[config.mk]
export PLATFORM = ihp-sg13g2
export DESIGN_NAME = bist_sequencer
export DESIGN_NICKNAME = d
export VERILOG_FILES = /design/src/rtl/bist_sequencer_pkg.sv /design/src/rtl/bist_phase_counter.sv /design/src/rtl/bist_sequencer.sv
export SDC_FILE = /design/constraint.sdc
export NUM_CORES = 1
export LEC_CHECK = 0
export CAP_MARGIN = 15
export CORE_AREA = 25 25 88 91
export DETAILED_ROUTE_END_ITERATION = 10
export DIE_AREA = 0 0 113 116
export DONT_BUFFER_PORTS = 1
export PLACE_DENSITY_LB_ADDON = 0.25
export SYNTH_ARGS = -nofsm -noshare
export SYNTH_HDL_FRONTEND = slang
export SYNTH_SLANG_ARGS = --single-unit
[constraint.sdc]
create_clock -name clock -period 0.8 [get_ports clock]
set_input_delay 0.24 -clock clock [delete_from_list [all_inputs] [get_ports clock]]
set_output_delay 0.24 -clock clock [all_outputs]
set_load 0.02 [all_outputs]
[src/rtl/bist_sequencer_pkg.sv]
// Shared definitions for the BIST session sequencer: state encoding, control
// bundle and the default signature settings.
package bist_sequencer_pkg;

   localparam int                       DEFAULT_SIG_W      = 4;
   localparam logic [DEFAULT_SIG_W-1:0] DEFAULT_GOLDEN_SIG = 4'b0011;

   typedef enum logic [2:0] {
      ST_IDLE  = 3'd0,
      ST_CLEAR = 3'd1,
      ST_RUN   = 3'd2,
      ST_FLUSH = 3'd3,
      ST_CHECK = 3'd4,
      ST_DONE  = 3'd5
   } state_e;

   typedef struct packed {
      logic test_sel;
      logic lfsr_clr;
      logic misr_clr;
      logic lfsr_en;
      logic misr_en;
      logic busy;
      logic done;
   } ctrl_t;

   // Moore decode: the datapath controls that belong to each state.
   function automatic ctrl_t decode_ctrl(input state_e s);
      ctrl_t c;
      c = '0;
      case (s)
         ST_CLEAR: begin
            c.lfsr_clr = 1'b1;
            c.misr_clr = 1'b1;
            c.test_sel = 1'b1;
            c.busy     = 1'b1;
         end
         ST_RUN: begin
            c.lfsr_en  = 1'b1;
            c.misr_en  = 1'b1;
            c.test_sel = 1'b1;
            c.busy     = 1'b1;
         end
         ST_FLUSH: begin
            c.misr_en  = 1'b1;
            c.test_sel = 1'b1;
            c.busy     = 1'b1;
         end
         ST_CHECK: begin
            c.test_sel = 1'b1;
            c.busy     = 1'b1;
         end
         ST_DONE:  c.done = 1'b1;
         default:  c = '0;
      endcase
      return c;
   endfunction

   function automatic logic in_session(input state_e s);
      return (s == ST_CLEAR) || (s == ST_RUN) || (s == ST_FLUSH) || (s == ST_CHECK);
   endfunction

endpackage

[src/rtl/bist_phase_counter.sv]
// Phase counter for the BIST sequencer: synchronous clear to zero, increment,
// and a terminal flag raised when the count equals the supplied terminal value.
module bist_phase_counter #(
   parameter int CNT_W = 4
) (
   input  logic             clock,
   input  logic             reset,
   input  logic             clr,
   input  logic             inc,
   input  logic [CNT_W-1:0] term,
   output logic [CNT_W-1:0] count,
   output logic             at_term
);

   // NOTE: state registers use non-blocking assignments so every flop samples
   // pre-edge values, independent of the order in which blocks are evaluated.
   always_ff @(posedge clock or posedge reset) begin
      if (reset) begin
         count <= '0;
      end else if (clr) begin
         count <= '0;
      end else if (inc) begin
         count <= count + CNT_W'(1);
      end
   end

   assign at_term = (count == term);

endmodule

[src/rtl/bist_sequencer.sv]
// BIST session sequencer: clears LFSR/MISR, runs the pattern phase, flushes the
// CUT->MISR path, then checks the signature against the golden value.
module bist_sequencer
   import bist_sequencer_pkg::*;
#(
   parameter int               NUM_PATTERNS = 7,
   parameter int               FLUSH_CYCLES = 1,
   parameter int               SIG_W        = DEFAULT_SIG_W,
   parameter logic [SIG_W-1:0] GOLDEN_SIG   = DEFAULT_GOLDEN_SIG,
   parameter int               CNT_W        = 4
) (
   input  logic             clock,
   input  logic             reset,
   input  logic             start,
   input  logic             testmode,
   input  logic [SIG_W-1:0] signature,
   output logic             test_sel,
   output logic             lfsr_clr,
   output logic             misr_clr,
   output logic             lfsr_en,
   output logic             misr_en,
   output logic             busy,
   output logic             done,
   output logic             pass,
   output logic             fault_detected,
   output logic             aborted
);

   localparam logic [CNT_W-1:0] RUN_LAST   = CNT_W'(NUM_PATTERNS - 1);
   localparam logic [CNT_W-1:0] FLUSH_LAST = CNT_W'((FLUSH_CYCLES > 0) ? FLUSH_CYCLES - 1 : 0);
   localparam state_e           AFTER_RUN  = (FLUSH_CYCLES > 0) ? ST_FLUSH : ST_CHECK;

   state_e           state;
   ctrl_t            ctrl;
   logic [CNT_W-1:0] count;
   logic [CNT_W-1:0] term;
   logic             at_term;
   logic             cnt_inc;

   // NOTE: every always_comb output gets a default first so no path can
   // leave it unassigned and infer a latch.
   always_comb begin
      term    = RUN_LAST;
      cnt_inc = 1'b0;
      if (state == ST_FLUSH) begin
         term = FLUSH_LAST;
      end
      if (testmode && ((state == ST_RUN) || (state == ST_FLUSH)) && !at_term) begin
         cnt_inc = 1'b1;
      end
   end

   // Any cycle that is not a mid-phase advance returns the counter to zero,
   // so each phase starts from 0 and an abort leaves no stale count behind.
   bist_phase_counter #(
      .CNT_W (CNT_W)
   ) u_phase_counter (
      .clock   (clock),
      .reset   (reset),
      .clr     (!cnt_inc),
      .inc     (cnt_inc),
      .term    (term),
      .count   (count),
      .at_term (at_term)
   );

   always_ff @(posedge clock or posedge reset) begin
      if (reset) begin
         state          <= ST_IDLE;
         ctrl           <= '0;
         pass           <= 1'b0;
         fault_detected <= 1'b0;
         aborted        <= 1'b0;
      end else begin
         aborted <= 1'b0;
         if (in_session(state) && !testmode) begin
            state   <= ST_IDLE;
            ctrl    <= decode_ctrl(ST_IDLE);
            aborted <= 1'b1;
         end else begin
            case (state)
               ST_IDLE: begin
                  if (start && testmode) begin
                     state          <= ST_CLEAR;
                     ctrl           <= decode_ctrl(ST_CLEAR);
                     pass           <= 1'b0;
                     fault_detected <= 1'b0;
                  end
               end
               ST_CLEAR: begin
                  state <= ST_RUN;
                  ctrl  <= decode_ctrl(ST_RUN);
               end
               ST_RUN: begin
                  if (at_term) begin
                     state <= AFTER_RUN;
                     ctrl  <= decode_ctrl(AFTER_RUN);
                  end
               end
               ST_FLUSH: begin
                  if (at_term) begin
                     state <= ST_CHECK;
                     ctrl  <= decode_ctrl(ST_CHECK);
                  end
               end
               ST_CHECK: begin
                  state          <= ST_DONE;
                  ctrl           <= decode_ctrl(ST_DONE);
                  pass           <= (signature == GOLDEN_SIG);
                  fault_detected <= (signature != GOLDEN_SIG);
               end
               ST_DONE: begin
                  // Requires start to drop first: no automatic restart.
                  if (!start) begin
                     state <= ST_IDLE;
                     ctrl  <= decode_ctrl(ST_IDLE);
                  end
               end
               default: begin
                  state <= ST_IDLE;
                  ctrl  <= decode_ctrl(ST_IDLE);
               end
            endcase
         end
      end
   end

   assign test_sel = ctrl.test_sel;
   assign lfsr_clr = ctrl.lfsr_clr;
   assign misr_clr = ctrl.misr_clr;
   assign lfsr_en  = ctrl.lfsr_en;
   assign misr_en  = ctrl.misr_en;
   assign busy     = ctrl.busy;
   assign done     = ctrl.done;

endmodule

# --- Word level (Yosys, flattened, before mapping) ---
# Cells that the tools add are included.
word_totals:
  ff_bits: 17
  inputBits: 8
op_classes:
  add_sub_neg: 1
  eq_ne: 13
  muxes: 19
  bitwise_logic: 1
  reduce_logical: 14
op_table:
  columns: ["op", "count"]
  rows:
  - ["$pmux 7 s6", 1]
  - ["$mux 7", 5]
  - ["$mux 3", 6]
  - ["$pmux 3 s6", 1]
  - ["$eq 3x2->1 const B", 2]
  - ["$eq 3x3->1 const B", 2]
  - ["$ne 3x2->1 const B", 2]
  - ["$ne 3x3->1 const B", 2]
  - ["$add 4x1->4 const B", 1]
  - ["$eq 4x2->1 const B", 1]
  - ["$eq 4x3->1", 1]
  - ["$logic_and 1x1->1", 4]
  - ["$logic_or 1x1->1", 4]
  - ["$mux 4", 1]
  - ["$ne 4x2->1 const B", 1]
  - ["$pmux 1 s2", 2]
  - ["$reduce_and 4->1", 1]
  - ["$eq 3x1->1 const B", 1]
  - ["$logic_not 3->1", 1]
  - ["$mux 1", 3]
  - ["$reduce_and 3->1", 1]
  - ["$logic_not 1->1", 2]
  - ["$ne 2x2->1 const B", 1]
  - ["$reduce_bool 2->1", 1]
  - ["$not 1->1", 1]

# --- Logic depth before layout (Yosys ltp) ---
# Gate-level depths: netlist of run 1.
depth:
  word_depth: 7
  mapped_depth: 6
  mapped_depth_nobuf: 5

# --- Hierarchy ---
# A second synthesis of run 1 with hierarchy kept.
hier_totals:
  hier_cells: 82
  hier_area_um2: 1324.4
modules_own_cells:
  columns: ["mod", "instances", "cells_each", "area_each_um2", "seq_area_each_um2"]
  rows:
  - ["bist_sequencer", 1, 61, 939.8, 489.9]
  - ["bist_phase_counter", 1, 21, 384.7, 196.0]

# --- Least setup slack after synthesis of run 1 ---
# No wires, ideal clock.
synth_timing:
  path_kind: "reg2reg"
  startpoint: "register state[0]"
  endpoint: "register ctrl (netlist bit test_sel)"
  setup_ns: 0.117
  t_arrival_ns: 0.748
  required_ns: 0.683
  path_slack_ns: -0.065
  path_stages_with_launch: 6
  period_less_slack_ns: 0.865
  path_cell_list: "dfrbpq_1 buf_16 mux2_2 a21oi_2 or2_1 a21o_1"
synth_between:
  elab_chain_len: 7
synth_lines:
  columns: ["item", "line_no", "rtl"]
  rows:
  - ["start, declared", "bist_sequencer.sv:33", "state_e state;"]
  - ["start signal, assigned", "bist_sequencer.sv:69", "state <= ST_IDLE;"]
  - ["start signal, assigned", "bist_sequencer.sv:77", "state <= ST_IDLE;"]
  - ["start signal, assigned", "bist_sequencer.sv:84", "state <= ST_CLEAR;"]
  - ["branches (longest 7 deep; another with $eq 4x3->1)", null, null]
  - ["end signal, assigned", "bist_sequencer.sv:78", "ctrl <= decode_ctrl(ST_IDLE);"]
  - ["end signal, assigned", "bist_sequencer.sv:85", "ctrl <= decode_ctrl(ST_CLEAR);"]
  - ["end signal, assigned", "bist_sequencer.sv:92", "ctrl <= decode_ctrl(ST_RUN);"]
  - ["end, declared", "bist_sequencer.sv:34", "ctrl_t ctrl;"]
# Parallel ways; which one is timed is not known.
# A chain may end at the register's enable or synchronous reset.

# --- Final worst setup path of run 1 ---
layout_timing:
  startpoint: "register state[2]"
  endpoint: "register ctrl (netlist bit test_sel)"
# The elaborated chain is that of the path after synthesis.

==> results by group, run 1 <==
Synth
  – Cell taking the most area after synthesis: dfrbpq_1
  – Seq/Total Area, Yosys: roughly half
  – Synth top cells by count: dfrbpq_1 (14), nor2_1 (10), nand2_1 (7)
  – Post-synthesis cell count: between 70 and 80
  – Yosys warns: 1
  – Top cell type's share of synthesized area: 50.0%
  – Mapped Avg Cell Area: 17.4 um^2
  – Synth area leaders: dfrbpq_1 (50%), nor2_1 (5.3%), a21o_1 (4.6%)
  – Post-Syn Area: between 1000 and 1500 um^2
  – Synth unique cells: 27
  – Ys flop type: dfrbpq_1
  – Seq cells post-synth: 14
  – Syn nets: 87
  – Most frequent cell after synthesis: dfrbpq_1

Layout
  – Util after Layout: 38.5%
  – Nets: 114
  – Antenna fix cells: 0
  – Area grow syn2layout: 12.4%
  – Final Instance Area: 1540 um^2
  – Share of layout cells above drive strength 1: 25.7%

Timing
  – Final Cycle Share: 108%
  – Setup Viol. Count Final: 5
  – Skew final: 0.0114 ns
  – Worst slew pin tran: about 0.2 ns
  – Max-fanout violation count: 0
  – Minimum clock period: approximately 0.87 ns
  – Worst slew margin: 92.0%
  – Max frequency: between 1000 and 1500 MHz
  – Final WS setup: -0.0660 ns
  – RSZ-0062 raised after global routing: yes
  – Hold Violations, Final: 0
  – Max-slew violations: 0
  – Tightest hold margin: 0.101 ns

Setup path
  – Worst R2R End: test_sel
  – Setup CP Type: reg2reg
  – Critical Path End Type: register
  – Critical Path AT: 0.92 ns
  – R2r setup slk: -0.07 ns
  – Worst reg-to-reg path cell count: 5
  – Data required time of the worst path: 0.86 ns
  – Reg2reg start: state[2]
  – Startpoint types: register
  – Max Fanout on Critical Path: 5

Clocking
  – Reg clk slew, reported paths: 0.09 ns
  – Max clock buf depth: 2
  – TritonCTS clock tree: built
  – CTS HTree Levels: 1
  – Clk root buf: buf_2
  – Clock Sinks: 14
  – Skew-Pair Late Insertion Delay: 0.18 ns
  – Hold buffer count at cts: 0
  – CTS buffer count: 3

Min path
  – Hold Crit Class: in2reg
  – Hold depth: 1
  – Hold Crit Start: testmode
  – Worst hold endpoint: aborted

Power and ir drop
  – Sequential share of power: 61.2%
  – Comb power frac: 28.6%
  – Clk pwr share: 10.2%
  – Internal: 1.61 mW
  – Overall power: 2.28 mW
  – Maximum vdd drop: between 0.01 and 0.015 V
  – Power Density: 1480 nW/um^2
  – Switching Share: between 20 and 30%
  – Sw Pwr: approximately 670 uW
  – Lkg Pwr: 157 nW

Route
  – Post-route ant nets: 0
  – Routed wire length: 2600 um
  – Residual DRC count: 0
  – DR vias/cell: 5.89
  – 1st-iter DRT viols: 17
  – 1st-pass router iterations: 4
  – Via count: 618
  – Routed wire per std cell: 24.8 um

GRT
  – Grt Metal2 use: 7.95%
  – Largest net degree at the start of global routing: 9
  – Vias in the first global route: around 620
  – Metal4 usage: 0%
  – Grt total ovfl: 0
  – Most used routing layer: Metal2
  – Initial antenna violation count: 0
  – First-pass GRT wire length: slightly above 4000 um
  – Tot GR Track Use: roughly 3%
  – Metal3 Use GR: 4.12%

Floorplan
  – Tap Cells: 0
  – Site Rows: 17
  – Starting Density: about a third
  – Die Area: 13100 um^2
  – Die height: ~120 um
  – I/O Pins: 18
  – CORE AREA: 4010 um^2
  – Die Width: approximately 110 um

Place
  – Routability cong.: between 0.4 and 0.5
  – Port Buffers: 0
  – DP Area: 1460 um^2
  – Placed wire-length estimate: between 1500 and 2000 um

Job
  – Maxcap violations: 0

Run status
  – Status: complete, but fails checks
  – Violated checks: setup timing
## state kept, by name, summed over array words and instances, names as in the netlist
register	cells
lfsr_clr	1
state	3
aborted	1
done	1
pass	1
lfsr_en	1
test_sel	1
u_phase_counter.count	4
fault_detected	1
## routing by layer
metal,vias up,wire length (um)
Metal1,325,-
Metal2,287,1520
Metal3,6,1050
Metal4,0,35
Metal5,-,0
## cell usage in the layout (no fill, tap or decap)
master / instances
mux2_2: 1
nor2_1: 8
nand3_1: 3
a21o_1: 5
nand3b_1: 2
inv_1: 4
and2_2: 1
xnor2_1: 1
buf_1: 19
or2_1: 3
and4_2: 1
dfrbpq_2: 5
nand2_1: 7
a21oi_2: 2
nor2b_1: 1
nor3_1: 4
nand2b_1: 1
a22oi_1: 1
dfrbpq_1: 9
buf_2: 11
a21oi_1: 1
nor2b_2: 1
nand2_2: 1
and4_1: 1
xor2_1: 3
nor2_2: 4
o21ai_1: 5
## critical path, stage by stage (launching register included)
cell	delay, ns
dfrbpq_2	0.23
or2_1	0.12
a21o_1	0.12
a21oi_2	0.07
or2_1	0.10
a21o_1	0.10
## worst max-delay path by stage
stage                to  slack, ns                     start
5_1_grt            done      -0.12  u_phase_counter.count[1]
3_3_place_gp   test_sel      -0.06                  state[2]
3_5_place_dp   test_sel      -0.07                  testmode
2_1_floorplan  test_sel      -0.03                  state[0]
4_1_cts        test_sel      -0.06  u_phase_counter.count[1]
6_report       test_sel      -0.07                  state[2]
## power groups by stage
stage | Sequential, mW | Combinational, mW | Clock [mW]
after CTS | 1.41 | 0.625 | 0.242
after global placement | 1.42 | 0.599 | 0
final | 1.40 | 0.651 | 0.233
after detailed placement | 1.43 | 0.597 | 0
after floorplan | 1.39 | 0.555 | 0
after global routing | 1.42 | 0.730 | 0.268
## what timing repair did
action                     in CTS  in global routing
pin swaps                       3                  1
setup endpoints to repair      11                 13
resized for setup               6                  3
setup buffers                   1                  3
## layout make-up
class	instances	area [um^2]
clock buffers	4	34.5
fillers	275	2470
inverters	4	21.8
multi-input cells	57	588
flip-flops and latches	14	695
repair buffers	26	203
## kinds of logic (layout without fill, tap and decap cells)
| kind of cell | after synthesis | count (layout) | synth area share (%) |
|---|---|---|---|
| and+or+nand+nor | 38 | 38 | 25.1 |
| AOI/OAI and AO/OA | 14 | 14 | 11.5 |
| DFF | 14 | 14 | 50.0 |
| buffers and inverters | 8 | 34 | 7.67 |
| xor gates and xnor gates | 4 | 4 | 4.23 |
| muxes | 1 | 1 | 1.46 |
## per-stage QoR
stage,worst slack (ns),TNS (ns),std cells
after floorplan,-0.0319,-0.0332,79
after global placement,-0.0553,-0.183,97
after detailed placement,-0.0680,-0.296,97
after CTS,-0.0637,-0.241,102
after global routing,-0.124,-0.825,105
final,-0.0660,-0.222,105
No activity file was read; power rests on OpenSTA's default activity.
==> inputs of run 2 (changes only) <==
--- a/config.mk
+++ b/config.mk
@@ -10,7 +10,8 @@
 export DETAILED_ROUTE_END_ITERATION = 10
 export DIE_AREA = 0 0 113 116
 export DONT_BUFFER_PORTS = 1
-export PLACE_DENSITY_LB_ADDON = 0.25
+export MAX_ROUTING_LAYER = Metal4
+export PLACE_DENSITY = 0.59
 export SYNTH_ARGS = -nofsm -noshare
 export SYNTH_HDL_FRONTEND = slang
 export SYNTH_SLANG_ARGS = --single-unit
==> run 2 against run 1 <==
The flow still finishes with violations (setup timing). Critical path type unchanged. Die area unchanged. Highest routed layer unchanged. Total power is 2.3% higher. Wire length decreased by 3.1%. Setup slack lost 0.018 ns.
==> results by group, run 2 (synthesis results as in run 1) <==
Timing
  – Hold Violations, Final: 0 (unchanged)
  – RSZ-0062 raised after global routing: yes (unchanged)
  – Max-slew violations: 0 (unchanged)
  – Final Cycle Share: 110% (was 108%)
  – Max frequency: 1130 MHz (was 1150 MHz)
  – Setup Viol. Count Final: 5 (unchanged)
  – Worst slew margin: 91.9% (was 92.0%)
  – Final WS setup: -0.0836 ns (was -0.0660 ns)
  – Worst slew pin tran: 0.204 ns (was 0.199 ns)
  – Minimum clock period: 0.884 ns (was 0.866 ns)
  – Max-fanout violation count: 0 (unchanged)
  – Skew final: 0.00778 ns (was 0.0114 ns)

Run status
  – Violated checks: setup timing (unchanged)
  – Status: complete, but fails checks (unchanged)

Clocking
  – Reg clk slew, reported paths: 0.08 ns (was 0.09 ns)
  – CTS buffer count: 3 (unchanged)
  – Clock Sinks: 14 (unchanged)
  – CTS HTree Levels: 1 (unchanged)
  – Max clock buf depth: 2 (unchanged)
  – Hold buffer count at cts: 0 (unchanged)
  – Skew-Pair Late Insertion Delay: 0.18 ns (about the same)
  – TritonCTS clock tree: built (unchanged)
  – Clk root buf: buf_2 (unchanged)

Route
  – Metal4 routed WL: 63 um (was 35 um)
  – Highest metal used: Metal4 (unchanged)
  – Wire length on Metal2: 1490 um (was 1520 um)
  – Metal3 Wirelength: 969 um (was 1050 um)
  – DR vias/cell: 5.57 (was 5.89)
  – 1st-pass router iterations: 3 (was 4)
  – Post-route ant nets: 0 (unchanged)
  – 1st-iter DRT viols: 64 (was 17)
  – Routed wire length: 2520 um (was 2600 um)
  – Via count: 607 (was 618)
  – Routed wire per std cell: 23.1 um (was 24.8 um)
  – Residual DRC count: 0 (unchanged)

Min path
  – Hold Crit Class: in2reg (unchanged)
  – Worst hold endpoint: aborted (unchanged)
  – Hold Crit Start: testmode (unchanged)
  – Hold depth: 1 (unchanged)

Setup path
  – Critical Path AT: 0.95 ns (was 0.92 ns)
  – R2r setup slk: -0.08 ns (was -0.07 ns)
  – Critical Path End Type: register (unchanged)
  – Setup CP Type: reg2reg (unchanged)
  – Reg2reg start: state[2] (unchanged)
  – Max Fanout on Critical Path: 4 (was 5)
  – Startpoint types: register (unchanged)
  – Worst R2R End: test_sel (unchanged)
  – Critical path's slowest cell: dfrbpq_2 (unchanged)
  – Worst reg-to-reg path cell count: 5 (unchanged)
  – CP delay by family, top: compound AO/OA/AOI/OAI gates (unchanged)
  – CP Buf/Inv Count: 0 (unchanged)
  – Cells along the critical path: or2_1, a21o_1, a21oi_2, or2_1, a21o_1 (unchanged)
  – Data required time of the worst path: 0.86 ns (about the same)
  – CP peak stage delay: 0.22 ns (was 0.23 ns)

Place
  – Placed wire-length estimate: 2000 um (was 1990 um)
  – Pre-CTS setup slack: -0.0466 ns (was -0.0680 ns)
  – Routability cong.: 0.585 (was 0.474)
  – Port Buffers: 0 (unchanged)

Floorplan
  – Die Area: 13100 um^2 (unchanged)
  – CORE AREA: 4010 um^2 (unchanged)
  – Starting Density: 34.2% (unchanged)
  – Die height: 116 um (unchanged)
  – Tap Cells: 0 (unchanged)
  – Die Width: 113 um (unchanged)
  – Site Rows: 17 (unchanged)
  – I/O Pins: 18 (unchanged)

GRT
  – Initial antenna violation count: 0 (unchanged)
  – Largest net degree at the start of global routing: 9 (unchanged)
  – First-pass GRT wire length: 4050 um (was 4030 um)
  – Tot GR Track Use: 4.00% (was 2.92%)
  – Grt total ovfl: 0 (unchanged)
  – Vias in the first global route: 656 (was 623)

Power and ir drop
  – Overall power: 2.33 mW (was 2.28 mW)
  – Power Density: 1470 nW/um^2 (was 1480 nW/um^2)
  – Maximum vdd drop: 0.00420 V (was 0.0120 V)
  – Lkg Pwr: 157 nW (about the same)

Layout
  – Biggest regs: u_phase_counter.count: 4 flops, state: 3 flops (unchanged)
  – Antenna fix cells: 0 (unchanged)
  – Commonest cells after routing, fill and taps aside: buf_1 (21), buf_2 (12), dfrbpq_1 (9) (was buf_1 (19), buf_2 (11), dfrbpq_1 (9))
  – Area grow syn2layout: 15.5% (was 12.4%)
  – Largest Register: u_phase_counter.count (unchanged)
  – Share of layout cells above drive strength 1: 27.5% (was 25.7%)
  – Nets: 118 (was 114)
  – Max FFs per register: 4 (unchanged)
  – Most common cell after layout, fill and taps aside: buf_1 (unchanged)
  – Layout fillers: 264 (was 275)

Job
  – Maxcap violations: 0 (unchanged)
-- run 2: worst max path at each step --
stage,start,cells past startpoint,end
global placement,u_phase_counter.count[1],5,test_sel
CTS,state[2],6,test_sel
floorplan,state[0],5,test_sel
finish,state[2],5,test_sel
detailed placement,u_phase_counter.count[1],5,test_sel
global route,state[2],5,test_sel
-- run 2: cell type report --
class	instances	area, um^2	share of cell area (%)
sequential	14	695	43.9
multi-input combinational	57	591	37.3
timing repair buffer	30	241	15.2
clock buffer	4	34.5	2.18
inverter	4	21.8	1.37
-- run 2: through the flow --
stage / util, % / TNS (ns) / cells / hold WS [ns] / area, um^2
2_1_floorplan: - / -0.0332 / 79 / 0.280 / 1380
3_3_place_gp: 36.7 / -0.0934 / 99 / 0.292 / 1470
3_5_place_dp: 36.7 / -0.108 / 99 / 0.299 / 1470
4_1_cts: 38.3 / -0.197 / 105 / 0.0984 / 1530
5_1_grt: 39.5 / -0.781 / 109 / 0.0832 / 1580
6_report: 39.5 / -0.193 / 109 / 0.106 / 1580
-- run 2: timing repair --
item                                    4_1_cts  5_1_grt
endpoints found under the setup margin       11       15
gates resized for setup                       6        7
setup buffers                                 2        4
pin swaps                                     3        9
-- run 2: where the power goes --
group / internal (mW) / switching, mW
registers: 1.22 / 0.173
logic: 0.350 / 0.360
clock network: 0.0895 / 0.142
-- run 2: metal layers --
layer | GRT usage, % | up-vias
Metal5 | - | -
Metal1 | - | 332
Metal4 | 0 | 0
Metal2 | 8.23 | 264
Metal3 | 3.81 | 11
==> inputs of run 3 (changes only) <==
--- a/config.mk
+++ b/config.mk
@@ -11,7 +11,7 @@
 export DIE_AREA = 0 0 113 116
 export DONT_BUFFER_PORTS = 1
 export MAX_ROUTING_LAYER = Metal4
-export PLACE_DENSITY = 0.59
+export PLACE_DENSITY_LB_ADDON = 0.3
 export SYNTH_ARGS = -nofsm -noshare
 export SYNTH_HDL_FRONTEND = slang
 export SYNTH_SLANG_ARGS = --single-unit
==> run 3 against run 2 <==
The run still ends with setup timing unresolved. Global-route usage rose by 0.11 points. Largest power group unchanged. Critical path type unchanged. Fmax increased by 0.87%. Setup slack improved by 0.0077 ns.
==> results by group, run 3 (synthesis results as in run 1) <==
Setup path
  – Startpoint types: register (unchanged)
  – Critical Path AT: 0.94 ns (was 0.95 ns)
  – CP delay by family, top: flip-flops (was compound AO/OA/AOI/OAI gates)
  – Max Fanout on Critical Path: 5 (was 4)
  – R2r setup slk: -0.08 ns (about the same)
  – Setup CP Type: reg2reg (unchanged)
  – Cells along the critical path: mux2_2, a21oi_2, or2_1, a21o_1 (was or2_1, a21o_1, a21oi_2, or2_1, a21o_1)
  – Worst reg-to-reg path cell count: 4 (was 5)
  – Critical Path End Type: register (unchanged)
  – CP peak stage delay: 0.24 ns (was 0.22 ns)
  – Data required time of the worst path: 0.87 ns (was 0.86 ns)
  – CP Buf/Inv Count: 0 (unchanged)
  – Critical path's slowest cell: dfrbpq_2 (unchanged)
  – Reg2reg start: state[0] (was state[2])
  – Worst Setup SP: state[0] (was state[2])
  – Worst R2R End: test_sel (unchanged)

Timing
  – Worst slew pin tran: 0.139 ns (was 0.204 ns)
  – Max frequency: 1140 MHz (was 1130 MHz)
  – Setup TNS: -0.233 ns (was -0.193 ns)
  – RSZ-0062 raised after global routing: yes (unchanged)
  – Skew final: 0.00776 ns (was 0.00778 ns)
  – Max-slew violations: 0 (unchanged)
  – Hold Violations, Final: 0 (unchanged)
  – Final Cycle Share: 109% (was 110%)
  – Final WS setup: -0.0759 ns (was -0.0836 ns)
  – Minimum clock period: 0.876 ns (was 0.884 ns)
  – Max-fanout violation count: 0 (unchanged)
  – Worst slew margin: 94.5% (was 91.9%)
  – Setup Viol. Count Final: 5 (unchanged)

Layout
  – Nets: 118 (unchanged)
  – Util after Layout: 41.3% (was 39.5%)
  – Final Instance Area: 1650 um^2 (was 1580 um^2)
  – Post-route insts no fill: 109 (unchanged)
  – Commonest cells after routing, fill and taps aside: buf_1 (23), nor2_2 (8), nand2_1 (7), dfrbpq_1 (7), dfrbpq_2 (7) (was buf_1 (21), buf_2 (12), dfrbpq_1 (9))
  – Share of layout cells above drive strength 1: 31.2% (was 27.5%)
  – Max FFs per register: 4 (unchanged)
  – Largest Register: u_phase_counter.count (unchanged)
  – Biggest regs: u_phase_counter.count: 4 flops, state: 3 flops (unchanged)
  – Area grow syn2layout: 20.6% (was 15.5%)
  – Most common cell after layout, fill and taps aside: buf_1 (unchanged)
  – Antenna fix cells: 0 (unchanged)

Clocking
  – CTS buffer count: 3 (unchanged)
  – Max clock buf depth: 2 (unchanged)
  – TritonCTS clock tree: built (unchanged)
  – Clock Sinks: 14 (unchanged)
  – CTS HTree Levels: 1 (unchanged)
  – Skew-Pair Late Insertion Delay: 0.18 ns (about the same)
  – Reg clk slew, reported paths: 0.08 ns (about the same)
  – Clk root buf: buf_2 (unchanged)
  – Hold buffer count at cts: 0 (unchanged)

Min path
  – Hold Crit Class: in2reg (unchanged)
  – Hold depth: 1 (unchanged)
  – Worst hold endpoint: aborted (unchanged)
  – Hold Crit Start: testmode (unchanged)

Floorplan
  – Starting Density: 34.2% (unchanged)
  – Tap Cells: 0 (unchanged)
  – Die height: 116 um (unchanged)
  – Die Width: 113 um (unchanged)
  – Site Rows: 17 (unchanged)
  – I/O Pins: 18 (unchanged)
  – Die Area: 13100 um^2 (unchanged)
  – CORE AREA: 4010 um^2 (unchanged)

Power and ir drop
  – Power Density: 1490 nW/um^2 (was 1470 nW/um^2)
  – Clk pwr share: 9.5% (was 9.9%)
  – Switching Share: 28.0% (was 29.0%)
  – Lkg Pwr: 154 nW (was 157 nW)
  – Overall power: 2.47 mW (was 2.33 mW)
  – Maximum vdd drop: 0.00771 V (was 0.00420 V)
  – Sw Pwr: 691 uW (was 676 uW)
  – Comb power frac: 33.6% (was 30.4%)
  – Sequential share of power: 56.8% (was 59.6%)
  – Internal: 1.77 mW (was 1.66 mW)

Route
  – 1st-pass router iterations: 4 (was 3)
  – Post-route ant nets: 0 (unchanged)
  – 1st-iter DRT viols: 41 (was 64)
  – Routed wire per std cell: 22.9 um (was 23.1 um)
  – DR vias/cell: 5.62 (was 5.57)
  – Residual DRC count: 0 (unchanged)
  – Via count: 613 (was 607)
  – Routed wire length: 2500 um (was 2520 um)

Place
  – DP Area: 1490 um^2 (was 1470 um^2)
  – Placed wire-length estimate: 1990 um (was 2000 um)
  – Placed insts: 101 (was 99)
  – Routability cong.: 0.580 (was 0.585)
  – Port Buffers: 0 (unchanged)

GRT
  – Initial antenna violation count: 0 (unchanged)
  – Largest net degree at the start of global routing: 9 (unchanged)
  – Grt total ovfl: 0 (unchanged)
  – Tot GR Track Use: 4.10% (was 4.00%)
  – Vias in the first global route: 662 (was 656)
  – First-pass GRT wire length: 4230 um (was 4050 um)

Job
  – Maxcap violations: 0 (unchanged)

Run status
  – Status: complete, but fails checks (unchanged)
  – Violated checks: setup timing (unchanged)
run 3: cell type report:
type,instances,area [um^2]
Fill cell,256,2360
Sequential cell,14,699
Multi-Input combinational cell,57,604
Timing Repair Buffer,30,296
Clock buffer,4,34.5
Inverter,4,21.8
run 3: repair_timing:
action,in CTS,in global routing
endpoints found under the hold margin,0,0
setup buffers,1,3
setup endpoints to repair,12,17
resized for setup,4,16
pin swaps,4,9
gates cloned,0,0
run 3: per-stage QoR:
step / hold WS [ns] / setup WS (ns)
after CTS: 0.0875 / -0.0731
final: 0.0981 / -0.0759
after global placement: 0.294 / -0.0432
after detailed placement: 0.301 / -0.0538
after global routing: 0.0669 / -0.142
after floorplan: 0.280 / -0.0319
run 3: worst max-delay path by stage:
stage                to  slack [ns]  cells after the start
4_1_cts        test_sel       -0.07                      5
2_1_floorplan  test_sel       -0.03                      5
5_1_grt        test_sel       -0.14                      6
6_report       test_sel       -0.08                      4
3_3_place_gp   test_sel       -0.04                      5
3_5_place_dp   test_sel       -0.05                      5
run 3: power by group through the flow:
stage	clock network [mW]	registers (mW)	logic [mW]
detailed placement	0	1.43	0.615
global route	0.290	1.42	0.922
global placement	0	1.43	0.615
finish	0.235	1.40	0.829
floorplan	0	1.39	0.555
CTS	0.250	1.39	0.676
run 3: per-layer routing:
layer	GRT usage [%]	vias up	share of wire, %	routed length, um
Metal5	-	-	0	0
Metal4	0	0	1.4	34
Metal3	3.78	6	36	894
Metal2	8.61	273	63	1570
Metal1	-	334	-	-
